## config.mk

```make
export PLATFORM = asap7
export DESIGN_NAME = code_mem_loadable
export DESIGN_NICKNAME = d
export VERILOG_FILES = /design/src/rtl/code_mem_loadable.sv
export SDC_FILE = /design/constraint.sdc
export NUM_CORES = 1
export LEC_CHECK = 0
export BUFFER_PORTS_ARGS = -buffer_cell BUFx2_ASAP7_75t_R
export CAP_MARGIN = 20
export CORE_ASPECT_RATIO = 0.75
export CORE_UTILIZATION = 44
export CORNER = BC
export DETAILED_ROUTE_END_ITERATION = 7
export GPL_ROUTABILITY_DRIVEN = 0
export GPL_TIMING_DRIVEN = 0
export PLACE_DENSITY_LB_ADDON = 0.2
export SYNTH_ARGS = -nofsm -noshare
export SYNTH_HDL_FRONTEND = slang
export SYNTH_SLANG_ARGS = --single-unit
```

## constraint.sdc

```tcl
# times in ps, capacitances in fF
create_clock -name clk -period 240 [get_ports clk]
set_clock_uncertainty 20 [all_clocks]
set_input_delay 24 -clock clk [delete_from_list [all_inputs] [get_ports clk]]
set_output_delay 24 -clock clk [all_outputs]
set_load 2 [all_outputs]
```

## src/rtl/code_mem_loadable.sv

```systemverilog
// Run-time loadable i281 instruction memory; CODE_MEM_CHECKSUM_EN adds a trailing checksum word per load.
// Fetch latency 1 cycle; ld_ready high for the whole session, ld_busy blocks fetch.
module code_mem_loadable #(
  parameter  int WORD_W = 16,
  parameter  int DEPTH  = 16,
  localparam int ADDR_W = $clog2(DEPTH)
) (
  input  logic              clk,
  input  logic              rst_n,
  input  logic              fetch_en,
  input  logic [ADDR_W-1:0] fetch_addr,
  output logic [WORD_W-1:0] fetch_instr,
  output logic              fetch_valid,
  input  logic              ld_start,
  input  logic [ADDR_W:0]   ld_count,
  input  logic              ld_valid,
  input  logic [WORD_W-1:0] ld_data,
  output logic              ld_ready,
  output logic              ld_busy,
  output logic              ld_done,
  output logic              ld_err
);

`ifdef CODE_MEM_CHECKSUM_EN
  typedef enum logic [1:0] {IDLE, LOAD, CHECK} state_t;
`else
  typedef enum logic [1:0] {IDLE, LOAD} state_t;
`endif

  localparam logic [ADDR_W:0] DEPTH_C = (ADDR_W+1)'(DEPTH);

  state_t              state_q, state_d;
  logic [ADDR_W-1:0]   ptr_q, ptr_d;
  logic [ADDR_W:0]     rem_q, rem_d;
  logic                err_q, err_d;
  logic                done_q, done_d;
  logic                we;
  logic [ADDR_W:0]     cnt_eff;
  logic                xfer;
  logic [WORD_W-1:0]   mem_q [DEPTH];
  logic [WORD_W-1:0]   fetch_instr_q;
  logic                fetch_valid_q;
`ifdef CODE_MEM_CHECKSUM_EN
  logic [WORD_W-1:0]   sum_q, sum_d;
`endif

  // Zero and oversized counts both mean "fill the whole memory".
  assign cnt_eff = (ld_count == '0 || ld_count > DEPTH_C) ? DEPTH_C : ld_count;

  assign ld_ready = (state_q != IDLE);
  assign ld_busy  = (state_q != IDLE);
  assign xfer     = ld_valid && ld_ready;

  always_comb begin
    state_d = state_q;
    ptr_d   = ptr_q;
    rem_d   = rem_q;
    err_d   = err_q;
    done_d  = 1'b0;
    we      = 1'b0;
`ifdef CODE_MEM_CHECKSUM_EN
    sum_d   = sum_q;
`endif
    case (state_q)
      IDLE: begin
        if (ld_start) begin
          rem_d   = cnt_eff;
          ptr_d   = '0;
          err_d   = 1'b0;
`ifdef CODE_MEM_CHECKSUM_EN
          sum_d   = '0;
`endif
          state_d = LOAD;
        end
      end
      LOAD: begin
        if (ld_start) err_d = 1'b1;
        if (xfer) begin
          we    = 1'b1;
          ptr_d = ptr_q + ADDR_W'(1);
          rem_d = rem_q - (ADDR_W+1)'(1);
`ifdef CODE_MEM_CHECKSUM_EN
          sum_d = sum_q + ld_data;
          if (rem_q == (ADDR_W+1)'(1)) state_d = CHECK;
`else
          if (rem_q == (ADDR_W+1)'(1)) begin
            state_d = IDLE;
            done_d  = 1'b1;
          end
`endif
        end
      end
`ifdef CODE_MEM_CHECKSUM_EN
      CHECK: begin
        if (ld_start) err_d = 1'b1;
        if (xfer) begin
          if (ld_data != sum_q) err_d = 1'b1;
          state_d = IDLE;
          done_d  = 1'b1;
        end
      end
`endif
      default: state_d = IDLE;
    endcase
  end

  always_ff @(posedge clk or negedge rst_n) begin
    if (!rst_n) begin
      state_q <= IDLE;
      ptr_q   <= '0;
      rem_q   <= '0;
      err_q   <= 1'b0;
      done_q  <= 1'b0;
`ifdef CODE_MEM_CHECKSUM_EN
      sum_q   <= '0;
`endif
    end else begin
      state_q <= state_d;
      ptr_q   <= ptr_d;
      rem_q   <= rem_d;
      err_q   <= err_d;
      done_q  <= done_d;
`ifdef CODE_MEM_CHECKSUM_EN
      sum_q   <= sum_d;
`endif
    end
  end

  // Flop-based storage so reset can restore the all-NOP program.
  always_ff @(posedge clk or negedge rst_n) begin
    if (!rst_n) begin
      for (int i = 0; i < DEPTH; i++) mem_q[i] <= '0;
    end else if (we) begin
      mem_q[ptr_q] <= ld_data;
    end
  end

  always_ff @(posedge clk or negedge rst_n) begin
    if (!rst_n) begin
      fetch_instr_q <= '0;
      fetch_valid_q <= 1'b0;
    end else begin
      fetch_valid_q <= fetch_en && !ld_busy;
      if (fetch_en && !ld_busy) fetch_instr_q <= mem_q[fetch_addr];
    end
  end

  assign fetch_instr = fetch_instr_q;
  assign fetch_valid = fetch_valid_q;
  assign ld_done     = done_q;
  assign ld_err      = err_q;

endmodule

```

=== Yosys cells after proc, flatten, opt, wreduce, memory -nomap -nowiden ===
Cells that the tools add are included.

* Input bits: 30
* Register bits: 286
* Output and inout port bits: 21

* Muxes and demuxes: 25
* Bitwise operators: 2
* Magnitude comparators: 4
* Add/sub/neg operators: 2
* Equal/unequal tests: 6
* Reduce and logical (&&, ||, !) cells: 12

{| class="wikitable"
|+ Operators with widths
! kind !! number
|-
| $bwmux W256 || 1
|-
| $bmux W16 S4 || 1
|-
| $demux W16 S4 || 1
|-
| $mux W16 || 3
|-
| $mux W5 || 3
|-
| $ge A5 B5 Y1 const B || 2
|-
| $not A4 Y5 || 2
|-
| $pmux W5 S2 || 1
|-
| $reduce_and A3 Y1 || 3
|-
| $mux W4 || 2
|-
| $ne A2 B2 Y1 const B || 4
|-
| $pmux W4 S2 || 1
|-
| $mux W1 || 7
|-
| $mux W2 || 3
|-
| $eq A5 B1 Y1 const B || 1
|-
| $gt A5 B5 Y1 const B || 1
|-
| $logic_not A5 Y1 || 1
|-
| $lt A5 B1 Y1 const B || 1
|-
| $sub A5 B1 Y5 const B || 1
|-
| $add A4 B1 Y4 const B || 1
|-
| $pmux W2 S2 || 1
|-
| $reduce_bool A2 Y1 || 2
|-
| $logic_and A1 B1 Y1 || 3
|-
| $eq A2 B1 Y1 const B || 1
|-
| other kinds (4) || 4
|}

=== Logic depth before layout (Yosys ltp) ===
Gate-level depths: netlist (run 1).

* Depth in word-level cells: 6
* Depth in mapped cells: 8
* Mapped depth without buffers: 6

=== Least setup slack after synthesis (run 1) ===
No wires, ideal clock.

* Path kind: reg2reg
* Start: register state_q[0]
* End: register mem_q[125] (netlist name)
* Path slack: 30.2 ps
* Arrival: 175.1 ps
* Clock period less this slack: 209.8 ps
* Library setup time: 14.7 ps
* Cell stages (with the launch flop): 9
* Path through: DFFASRHQNx1 > BUFx6f > INVx5 > AND4x1 > BUFx3 > NAND2x1 > BUFx2 > NAND2x1 > OA21x2

* Longest elaborated chain between the ends: 4
* Elaborated cells on any way between the ends: 5
* Those cells by class: 1 x eq/ne; 2 x mux; 2 x reduce/logical

{| class="wikitable"
|+ Ends and longest elaborated chain
! element !! RTL line !! text
|-
| from (decl) || 32 || <nowiki>state_t state_q, state_d;</nowiki>
|-
| from (signal assigned) || 118 || <nowiki>state_q <= state_d;</nowiki>
|-
| $reduce_bool A2 Y1 || n/a ||
|-
| net ld_busy || 19 || <nowiki>output logic ld_busy,</nowiki>
|-
| $logic_and A1 B1 Y1 || 52 || <nowiki>assign xfer = ld_valid && ld_ready;</nowiki>
|-
| $mux W1 || 78 || <nowiki>if (xfer) begin</nowiki>
|-
| $mux W1 || 64 || <nowiki>case (state_q)</nowiki>
|-
| to (signal, indexed assignment) || 134 || <nowiki>mem_q[ptr_q] <= ld_data;</nowiki>
|-
| to (decl) || 40 || <nowiki>logic [WORD_W-1:0] mem_q [DEPTH];</nowiki>
|}

The timed path passes the listed nets, and every way through them passes these cells.
A chain may end at the register's enable or synchronous reset.

==> flow_summary.toml, run 1 <==
[route]
drc = 0
ant_nets = 0
wl_um = 6310
vias_per_cell = 7.87
first_iter_violations = 564
num_vias = 16500
wire_per_inst_um = 3.01
drtPass1Iterations = 4

[die]
core_um2 = 479
top_level_ports = 51
rows = 70
start_util_pct = 44.4
fp.dieArea_um2 = 576
die_y_um = 21.0
die_w_um = 27.4

[layout]
post-route-cell-area_um2 = 252
layout_common_cells = "285 x DFFASRHQNx1, 285 x TIEHIx1, 276 x NAND2x1"
drive_gt1_share_pct = 29.9
utilization_pct = 52.6
areaGrowthSynthToFinish_pct = 18.3
nets = 1940
antenna_cells = 0

[timing]
drv_slew = 0
max_freq_mhz = 4170
setup_violations = 0
rsz0062_at_grt = "no"
hold-worst-slack_ps = 3.33
final.min_clock_period_ps = 240
report.final.hold_viol_count = 0
tightestPinTransition_ps = 240
slew_headroom_pct = 25.1
post-route-period-util_pct = 99.8

[setup_path]
cp_slowest_cell = "BUFx16f"
startpoint = "rst_n"
worstPathArrival_ps = 301
end_kind = "async pin"
critPathMostFrequentCell = "BUFx2"
cp-endpoint = "mem_q[83]"
worst-path-buf-inv = 9
critPathKind = "primary input to async pin"
required_ps = 301
r2r_start = "ptr_q[2]"
crit_chain = "BUFx2 -> BUFx2 -> BUFx2 -> BUFx2 -> BUFx6f -> BUFx8 -> BUFx16f -> BUFx16f -> BUFx16f"
cpLargestDelayFamily = "buffers and inverters"
rr_worst_depth = 5
r2r_slack_ps = 3
crit_cells = 9
critPathMaxFanout = 94
r2r-end = "mem_q[38]"
setup.worst_path.start_class = "primary input"
max_stage_delay_ps = 40

[synth]
ys_seq_area_share_pct = 50.8
synth_seq_cells = 285
synthCells = 1434
syn_area_um2 = 213
async_flop_share_pct = 100
yosys_warnings = 1
synth_ff_type = "DFFASRHQNx1"
syn_area_per_cell_um2 = 0.148
ys_types = 41

[cts]
clk_pin_slew_ps = 15
cts_buffers = 16
clock-sinks = 285
cts_root_buf = "BUFx8"
clock_latency_ps = 69
cts_max_path_buffers = 3
cts_htree_levels = 1
tritoncts = "built"

[power_and_ir_drop]
p_per_area_nw_per_um2 = 34000
peakVddDrop_mv = 9.29
p_leak_nw = 127

[placement]
place_hpwl_um = 4370
dpl_cell_area_um2 = 235
numPortBuffers = 46

[grt]
overflow = 0
grt_pass1_wl_um = 8950
grt_max_degree = 95
grt_usage_pct = 12.9
first_global_vias = 13802

[run_status]
outcome = "finished clean"

[min_path]
min_from = "ld_data[3]"
hp-class = "primary input to register"

[flow_run]
cap_violations = 0
==> metal layers <==
| metal | global-route usage (%) | up-vias | wire [µm] |
|---|---|---|---|
| M3 | 24.4 | 1613 | 2840 |
| M1 | - | 5465 | - |
| M4 | 4.97 | 131 | 1110 |
| M6 | 0.0855 | 4 | 12 |
| M2 | 32.4 | 9274 | 2210 |
| M5 | 1.75 | 13 | 127 |
| M7 | 0.0992 | - | 8 |
==> power breakdown <==
group | switching (mW) | leakage (nW) | internal [mW]
combinational | 1.47 | 86.0 | 1.79
clock | 0.645 | 6.93 | 0.813
sequential | 0.699 | 34.1 | 3.14
==> worst min path at each step <==
| stage | end | cells past startpoint |
|---|---|---|
| after floorplan | fetch_instr[0] | 0 |
| after global placement | rem_q[1] | 1 |
| after detailed placement | mem_q[241] | 1 |
| after CTS | ld_err | 5 |
| after global routing | mem_q[80] | 5 |
| final | mem_q[227] | 5 |
==> stage by stage <==
| step | instances | TNS [ps] | total power, mW | worst slack (ps) |
|---|---|---|---|---|
| floorplan | 1718 | 0 | 6.42 | 30.2 |
| global placement | 1940 | -47301 | 6.93 | -200 |
| detailed placement | 1943 | 0 | 6.92 | 2.00 |
| CTS | 2088 | 0 | 8.50 | 1.05 |
| global route | 2096 | 0 | 8.77 | 0.0216 |
| finish | 2096 | 0 | 8.56 | 0.365 |
==> Yosys cell counts, types with 4 or more instances <==
library cell | count | share of area (%)
OR3x1 | 7 | 0.29
AND2x2 | 22 | 0.90
DFFASRHQNx1 | 285 | 51
OR4x1 | 29 | 1.4
BUFx4f | 11 | 0.60
BUFx2 | 66 | 2.3
INVx1 | 93 | 1.9
BUFx6f | 9 | 0.62
OA21x2 | 105 | 5.0
AND4x1 | 4 | 0.19
OAI21x1 | 5 | 0.27
AOI21x1 | 4 | 0.22
AO33x2 | 26 | 1.8
AND2x4 | 4 | 0.27
AND3x1 | 40 | 1.6
AO21x1 | 178 | 7.3
OA211x2 | 76 | 4.2
BUFx12f | 5 | 0.62
OR2x2 | 4 | 0.16
BUFx3 | 23 | 0.95
NAND2x1 | 277 | 11
NOR2x1 | 133 | 5.5
==> registers in the layout, indices dropped and copies added (netlist names) <==
signal       count
fetch_instr     16
fetch_valid      1
ld_done          1
ld_err           1
mem_q          256
ptr_q            4
rem_q            5
state_q          1
==> timing repair <==
action | CTS | global route
hold buffers | 115 | 4
endpoints found under the hold margin | 426 | 59
setup buffers | 3 | 5
resized for setup | 1 | 12
endpoints found under the setup margin | 5 | 109
pin swaps | 1 | 3
==> worst reg2reg max path, stage by stage, from the launching register on <==
cell         delay, ps
DFFASRHQNx1         39
BUFx2               26
NOR2x1              39
NAND2x2             37
BUFx2               36
OA21x2              25
==> cell families (layout without fill, tap and decap cells) <==
family,count (synthesis),count (layout),synth area share [%]
XOR/XNOR,1,1,0.0754
other,1,285,0.0206
flip-flops,285,285,50.8
buffers and inverters,212,414,7.15
AO/OA/AOI/OAI,404,404,19.5
AND/OR/NAND/NOR,531,531,22.5
==> layout make-up <==
type                       instances  area, µm²
inverter                          98       4.48
clock buffer                      27       6.95
multi-input combinational        936       89.6
tie                              285       12.5
fill                            2497        227
sequential                       285        108
clock inverter                     1      0.350
tap                              176       5.13
buffer                           113       10.9
timing repair buffer             175       13.8
No activity file was read; power rests on OpenSTA's default activity.
==> run 2: changes to the inputs <==
CORE_UTILIZATION = 55   (was 44)
==> run 2 against run 1 <==
Against the previous run:
- the flow now finishes with violations (max-slew violations)
- worst setup slack better by 0.36 ps
- sequential share of layout area increased by 0.62 points
- register-to-register slack worse by 2 ps
- routed wire length is 5.5% lower
- cell count is 3.2% lower
- flip-flop and latch count unchanged
- critical path depth shrank 2
- power fell by 2.2%
- utilization is 13 points higher
- maximum frequency is 0.15% higher
- hold slack got worse by 0.33 ps
- sequential power barely moved
- highest routed layer is now M6
==> flow_summary.toml, run 2 (same netlist as run 1, synthesis figures left out) <==
[run_status]
outcome = "complete, but fails checks"
violations = "max-slew violations"

[cts]
cts_buffers = 16
clk_pin_slew_ps = 15
clock_latency_ps = 69
tritoncts = "built"
clock-sinks = 285
cts_htree_levels = 1
cts_max_path_buffers = 3
cts_root_buf = "BUFx8"

[layout]
largest_reg_flops = 256
nets = 1927
post-route-cell-area_um2 = 248
largest_register = "mem_q"
utilization_pct = 65.3
layout_common_cells = "285 x DFFASRHQNx1, 285 x TIEHIx1, 276 x NAND2x1"
areaGrowthSynthToFinish_pct = 16.6
drive_gt1_share_pct = 29.3
antenna_cells = 0

[setup_path]
rr_worst_depth = 7
r2r_start = "state_q[0]"
cp_slowest_cell = "DFFASRHQNx1"
required_ps = 278
critPathKind = "register to register"
critPathMaxFanout = 10
max_stage_delay_ps = 43
r2r_slack_ps = 0.7
crit_chain = "BUFx6f -> NAND2x1 -> INVx2 -> NAND2x1 -> BUFx2 -> OR4x1 -> OA211x2"
critPathMostFrequentCell = "NAND2x1"
r2r-end = "fetch_instr[0]"
end_kind = "register"
worstPathArrival_ps = 277
setup.worst_path.start_class = "register"

[power_and_ir_drop]
p_sw_mw = 2.81
p_leak_nw = 125
power_mw = 8.37
p_sw_share_pct = 33.6
peakVddDrop_mv = 15.3
p_per_area_nw_per_um2 = 33700
p_clk_share_pct = 15.5
seq_power_share_pct = 46.0
p_comb_share_pct = 38.5
p_int_mw = 5.56

[timing]
max_freq_mhz = 4180
final.min_clock_period_ps = 239
report.final.hold_viol_count = 0
setup_violations = 0
hold-worst-slack_ps = 3.00
rsz0062_at_grt = "yes"
slew_headroom_pct = -6.59
post-route-period-util_pct = 99.7
drv_slew = 29
tightestPinTransition_ps = 341
setup_tns_ps = 0

[route]
num_vias = 16266
ant_nets = 0
wl_m3_um = 2720
m4_length_um = 1250
wire_per_inst_um = 2.94
first_iter_violations = 503
wl_um = 5960
drtPass1Iterations = 4
wl_m2_um = 1860
drc = 0
vias_per_cell = 8.02

[grt]
grt_pass1_wl_um = 8640
grt_max_degree = 108
overflow = 0
grt_usage_pct = 15.1
first_global_vias = 13825

[min_path]
hp-class = "primary input to register"
hold_depth = 5
min_from = "ld_data[0]"
min_to = "mem_q[80]"

[die]
fp.dieArea_um2 = 470
start_util_pct = 56.0
die_y_um = 19.0
rows = 62
die_w_um = 24.7
top_level_ports = 51
core_um2 = 380

[placement]
numPortBuffers = 46
dpl_cell_area_um2 = 233
place_hpwl_um = 4150

[flow_run]
cap_violations = 0
-- run 2: power by group through the flow --
stage	clock, mW	combinational (mW)	sequential (mW)
after floorplan	0	2.62	3.80
after detailed placement	0	3.03	3.88
after global routing	1.34	3.33	3.89
after CTS	1.29	3.17	3.84
final	1.30	3.22	3.85
after global placement	0	2.98	3.91
-- run 2: per-stage QoR --
step	instances	setup WS [ps]
after global routing	2029	-0.878
after global placement	1888	-178
after detailed placement	1891	3.93
after CTS	2029	0.969
after floorplan	1718	30.2
final	2029	0.730
-- run 2: routing by layer --
| layer | vias up | part of all wire (%) | track usage [%] |
|---|---|---|---|
| M4 | 102 | 21 | 6.42 |
| M2 | 8916 | 31 | 37.7 |
| M5 | 6 | 2.0 | 1.82 |
| M3 | 1805 | 46 | 28.8 |
| M7 | - | 0 | 0 |
| M6 | 0 | 0.13 | 0 |
| M1 | 5437 | - | - |
-- run 2: layout make-up --
type / instances / area, µm²
clock inverter: 5 / 0.685
buffer: 113 / 10.9
inverter: 98 / 4.48
clock buffer: 21 / 5.51
sequential: 285 / 108
tie: 285 / 12.5
fill: 1938 / 132
tap: 124 / 3.62
multi-input combinational: 936 / 89.5
timing repair buffer: 162 / 12.8
-- run 2: worst max-delay path by stage --
stage	from	endpoint
after floorplan	state_q[0]	mem_q[125]
after global placement	rst_n	mem_q[22]
after detailed placement	state_q[0]	mem_q[174]
after CTS	state_q[0]	mem_q[174]
after global routing	state_q[0]	mem_q[174]
final	state_q[0]	fetch_instr[0]
-- run 2: what timing repair did --
action	CTS	global route
hold endpoints to repair	434	0
pin swaps	0	1
setup buffers	0	0
hold buffers	113	0
setup endpoints to repair	5	22
-- run 2: worst max-delay path: cells and delay by family, from the launching register on --
kind / cells / cell delay [ps]
buffers and inverters: 3 / 64
and+or+nand+nor: 3 / 69
DFF: 1 / 43
AOI/OAI and AO/OA: 1 / 29
==> run 3: changes to the inputs <==
CORE_MARGIN = 2   (was default)
PLACE_DENSITY = 0.74   (was default)
PLACE_DENSITY_LB_ADDON = default   (was 0.2)
==> run 3 against run 2 <==
Against the previous run:
- the run ends with negative hold slack unresolved
- first-iteration DRC count is 14% higher
- hold slack got worse by 4.3 ps
- combinational power about the same
- via count up 0.12%
- global-route usage down 2.5 points
- critical path type unchanged
- critical endpoint is now mem_q[181]
- largest cell class unchanged
==> flow_summary.toml, run 3 (same netlist as run 1, synthesis figures left out) <==
[cts]
cts_root_buf = "BUFx8"
tritoncts = "built"
cts_htree_levels = 1
clk_pin_slew_ps = 15
clock_latency_ps = 71
clock-sinks = 285
cts_max_path_buffers = 3
cts_buffers = 16

[layout]
largest_reg_flops = 256
layout_common_cells = "285 x DFFASRHQNx1, 285 x TIEHIx1, 276 x NAND2x1"
nets = 1935
largest_register = "mem_q"
areaGrowthSynthToFinish_pct = 17.0
drive_gt1_share_pct = 29.7
antenna_cells = 0
fillers = 1968

[power_and_ir_drop]
seq_power_share_pct = 45.6
p_sw_share_pct = 33.5
p_per_area_nw_per_um2 = 34000
peakVddDrop_mv = 13.7
p_sw_mw = 2.83
p_clk_share_pct = 16.1
p_int_mw = 5.63
p_leak_nw = 126
p_comb_share_pct = 38.4

[grt]
m2_usage_pct = 30.3
grt_busiest_layer = "M2"
m3_usage_pct = 24.2
grt_pass1_wl_um = 8670
grt_usage_pct = 12.6
grt_max_degree = 91
first_global_vias = 13927
overflow = 0
use_m4_pct = 5.67

[setup_path]
crit_chain = "BUFx6f -> INVx5 -> AND4x1 -> BUFx4f -> AND2x4 -> BUFx4f -> NOR2x1 -> AO21x1"
worstPathArrival_ps = 275
end_kind = "register"
cpLargestDelayFamily = "buffers and inverters"
required_ps = 279
cp_slowest_cell = "DFFASRHQNx1"
setup.worst_path.start_class = "register"
critPathMaxFanout = 11
critPathKind = "register to register"
critPathMostFrequentCell = "BUFx4f"
worst-path-buf-inv = 4
max_stage_delay_ps = 43

[route]
wl_m3_um = 2750
num_vias = 16286
wire_per_inst_um = 2.96
first_iter_violations = 572
drc = 0
ant_nets = 0
m4_length_um = 1220
wl_m2_um = 1880
vias_per_cell = 7.99
drtPass1Iterations = 4
wl_um = 6030

[die]
rows = 62
die_y_um = 21.0
core_um2 = 379
die_w_um = 26.7
top_level_ports = 51
start_util_pct = 56.2
fp.dieArea_um2 = 562

[timing]
drv_slew = 0
report.final.hold_viol_count = 1
final.min_clock_period_ps = 236
rsz0062_at_grt = "no"
slew_headroom_pct = 6.59
max_freq_mhz = 4230
fin_ws_ps = 3.55
tightestPinTransition_ps = 299
setup_violations = 0
setup_tns_ps = 0
post-route-period-util_pct = 98.5
hold-worst-slack_ps = -1.29

[placement]
place_ws_ps = 4.06
place_hpwl_um = 4260
numPortBuffers = 46

[min_path]
hp-class = "primary input to async pin"

[run_status]
violations = "negative hold slack"
outcome = "complete, but fails checks"

[flow_run]
cap_violations = 0
run 3: power groups by stage:
stage               Clock, mW  Sequential [mW]  Combinational, mW
finish                   1.36             3.86               3.25
global route             1.40             3.89               3.36
floorplan                   0             3.80               2.62
global placement            0             3.91               2.99
detailed placement          0             3.88               3.04
CTS                      1.36             3.85               3.19
run 3: what timing repair did:
item | in CTS | in global routing
setup buffers | 1 | 6
hold buffers | 113 | 1
setup endpoints to repair | 3 | 34
endpoints found under the hold margin | 478 | 2
pin swaps | 0 | 1
cloned | 0 | 0
gates resized for setup | 1 | 10
run 3: worst register-to-register path, stage delays in order (launching register included):
cell	delay (ps)
DFFASRHQNx1	43
BUFx6f	18
INVx5	12
AND4x1	33
BUFx4f	25
AND2x4	21
BUFx4f	26
NOR2x1	18
AO21x1	17
run 3: final timing paths:
kind,from,endpoint,slack [ps],cells past startpoint
min in group clk,ld_valid,rem_q[0],3,5
worst min-delay path,rst_n,mem_q[251],-1,5
worst max-delay path,state_q[0],mem_q[181],4,8
max in group asynchronous,rst_n,mem_q[9],9,7
worst max register to register,state_q[0],mem_q[181],4,8
worst min register to register,mem_q[6],mem_q[6],28,2
run 3: layer usage:
layer | share of wire, % | up-vias
M7 | 0 | -
M6 | 0.12 | 2
M5 | 2.9 | 8
M4 | 20 | 154
M3 | 46 | 1696
M2 | 31 | 8971
M1 | - | 5455
run 3: stage by stage:
step	instances	hold slack, ps	total power [mW]	instance area, µm²	utilization (%)
floorplan	1718	-12.9	6.42	225	-
global placement	1888	23.0	6.91	232	61.3
detailed placement	1891	3.33	6.92	233	61.6
CTS	2033	0.00697	8.39	248	65.5
global route	2039	0.734	8.65	249	65.7
finish	2039	-1.29	8.46	249	65.7
run 3: final cells by class:
class | count | area [µm²] | share of cell area [%]
plain buffers | 113 | 10.8 | 4.36
well taps | 124 | 3.62 | 1.45
repair buffers | 170 | 13.3 | 5.35
multi-input cells | 936 | 89.6 | 36.0
tie cells | 285 | 12.5 | 5.01
flip-flops and latches | 285 | 108 | 43.4
inverters | 98 | 4.48 | 1.80
clock buffers | 23 | 5.98 | 2.40
clock inverters | 5 | 0.685 | 0.275
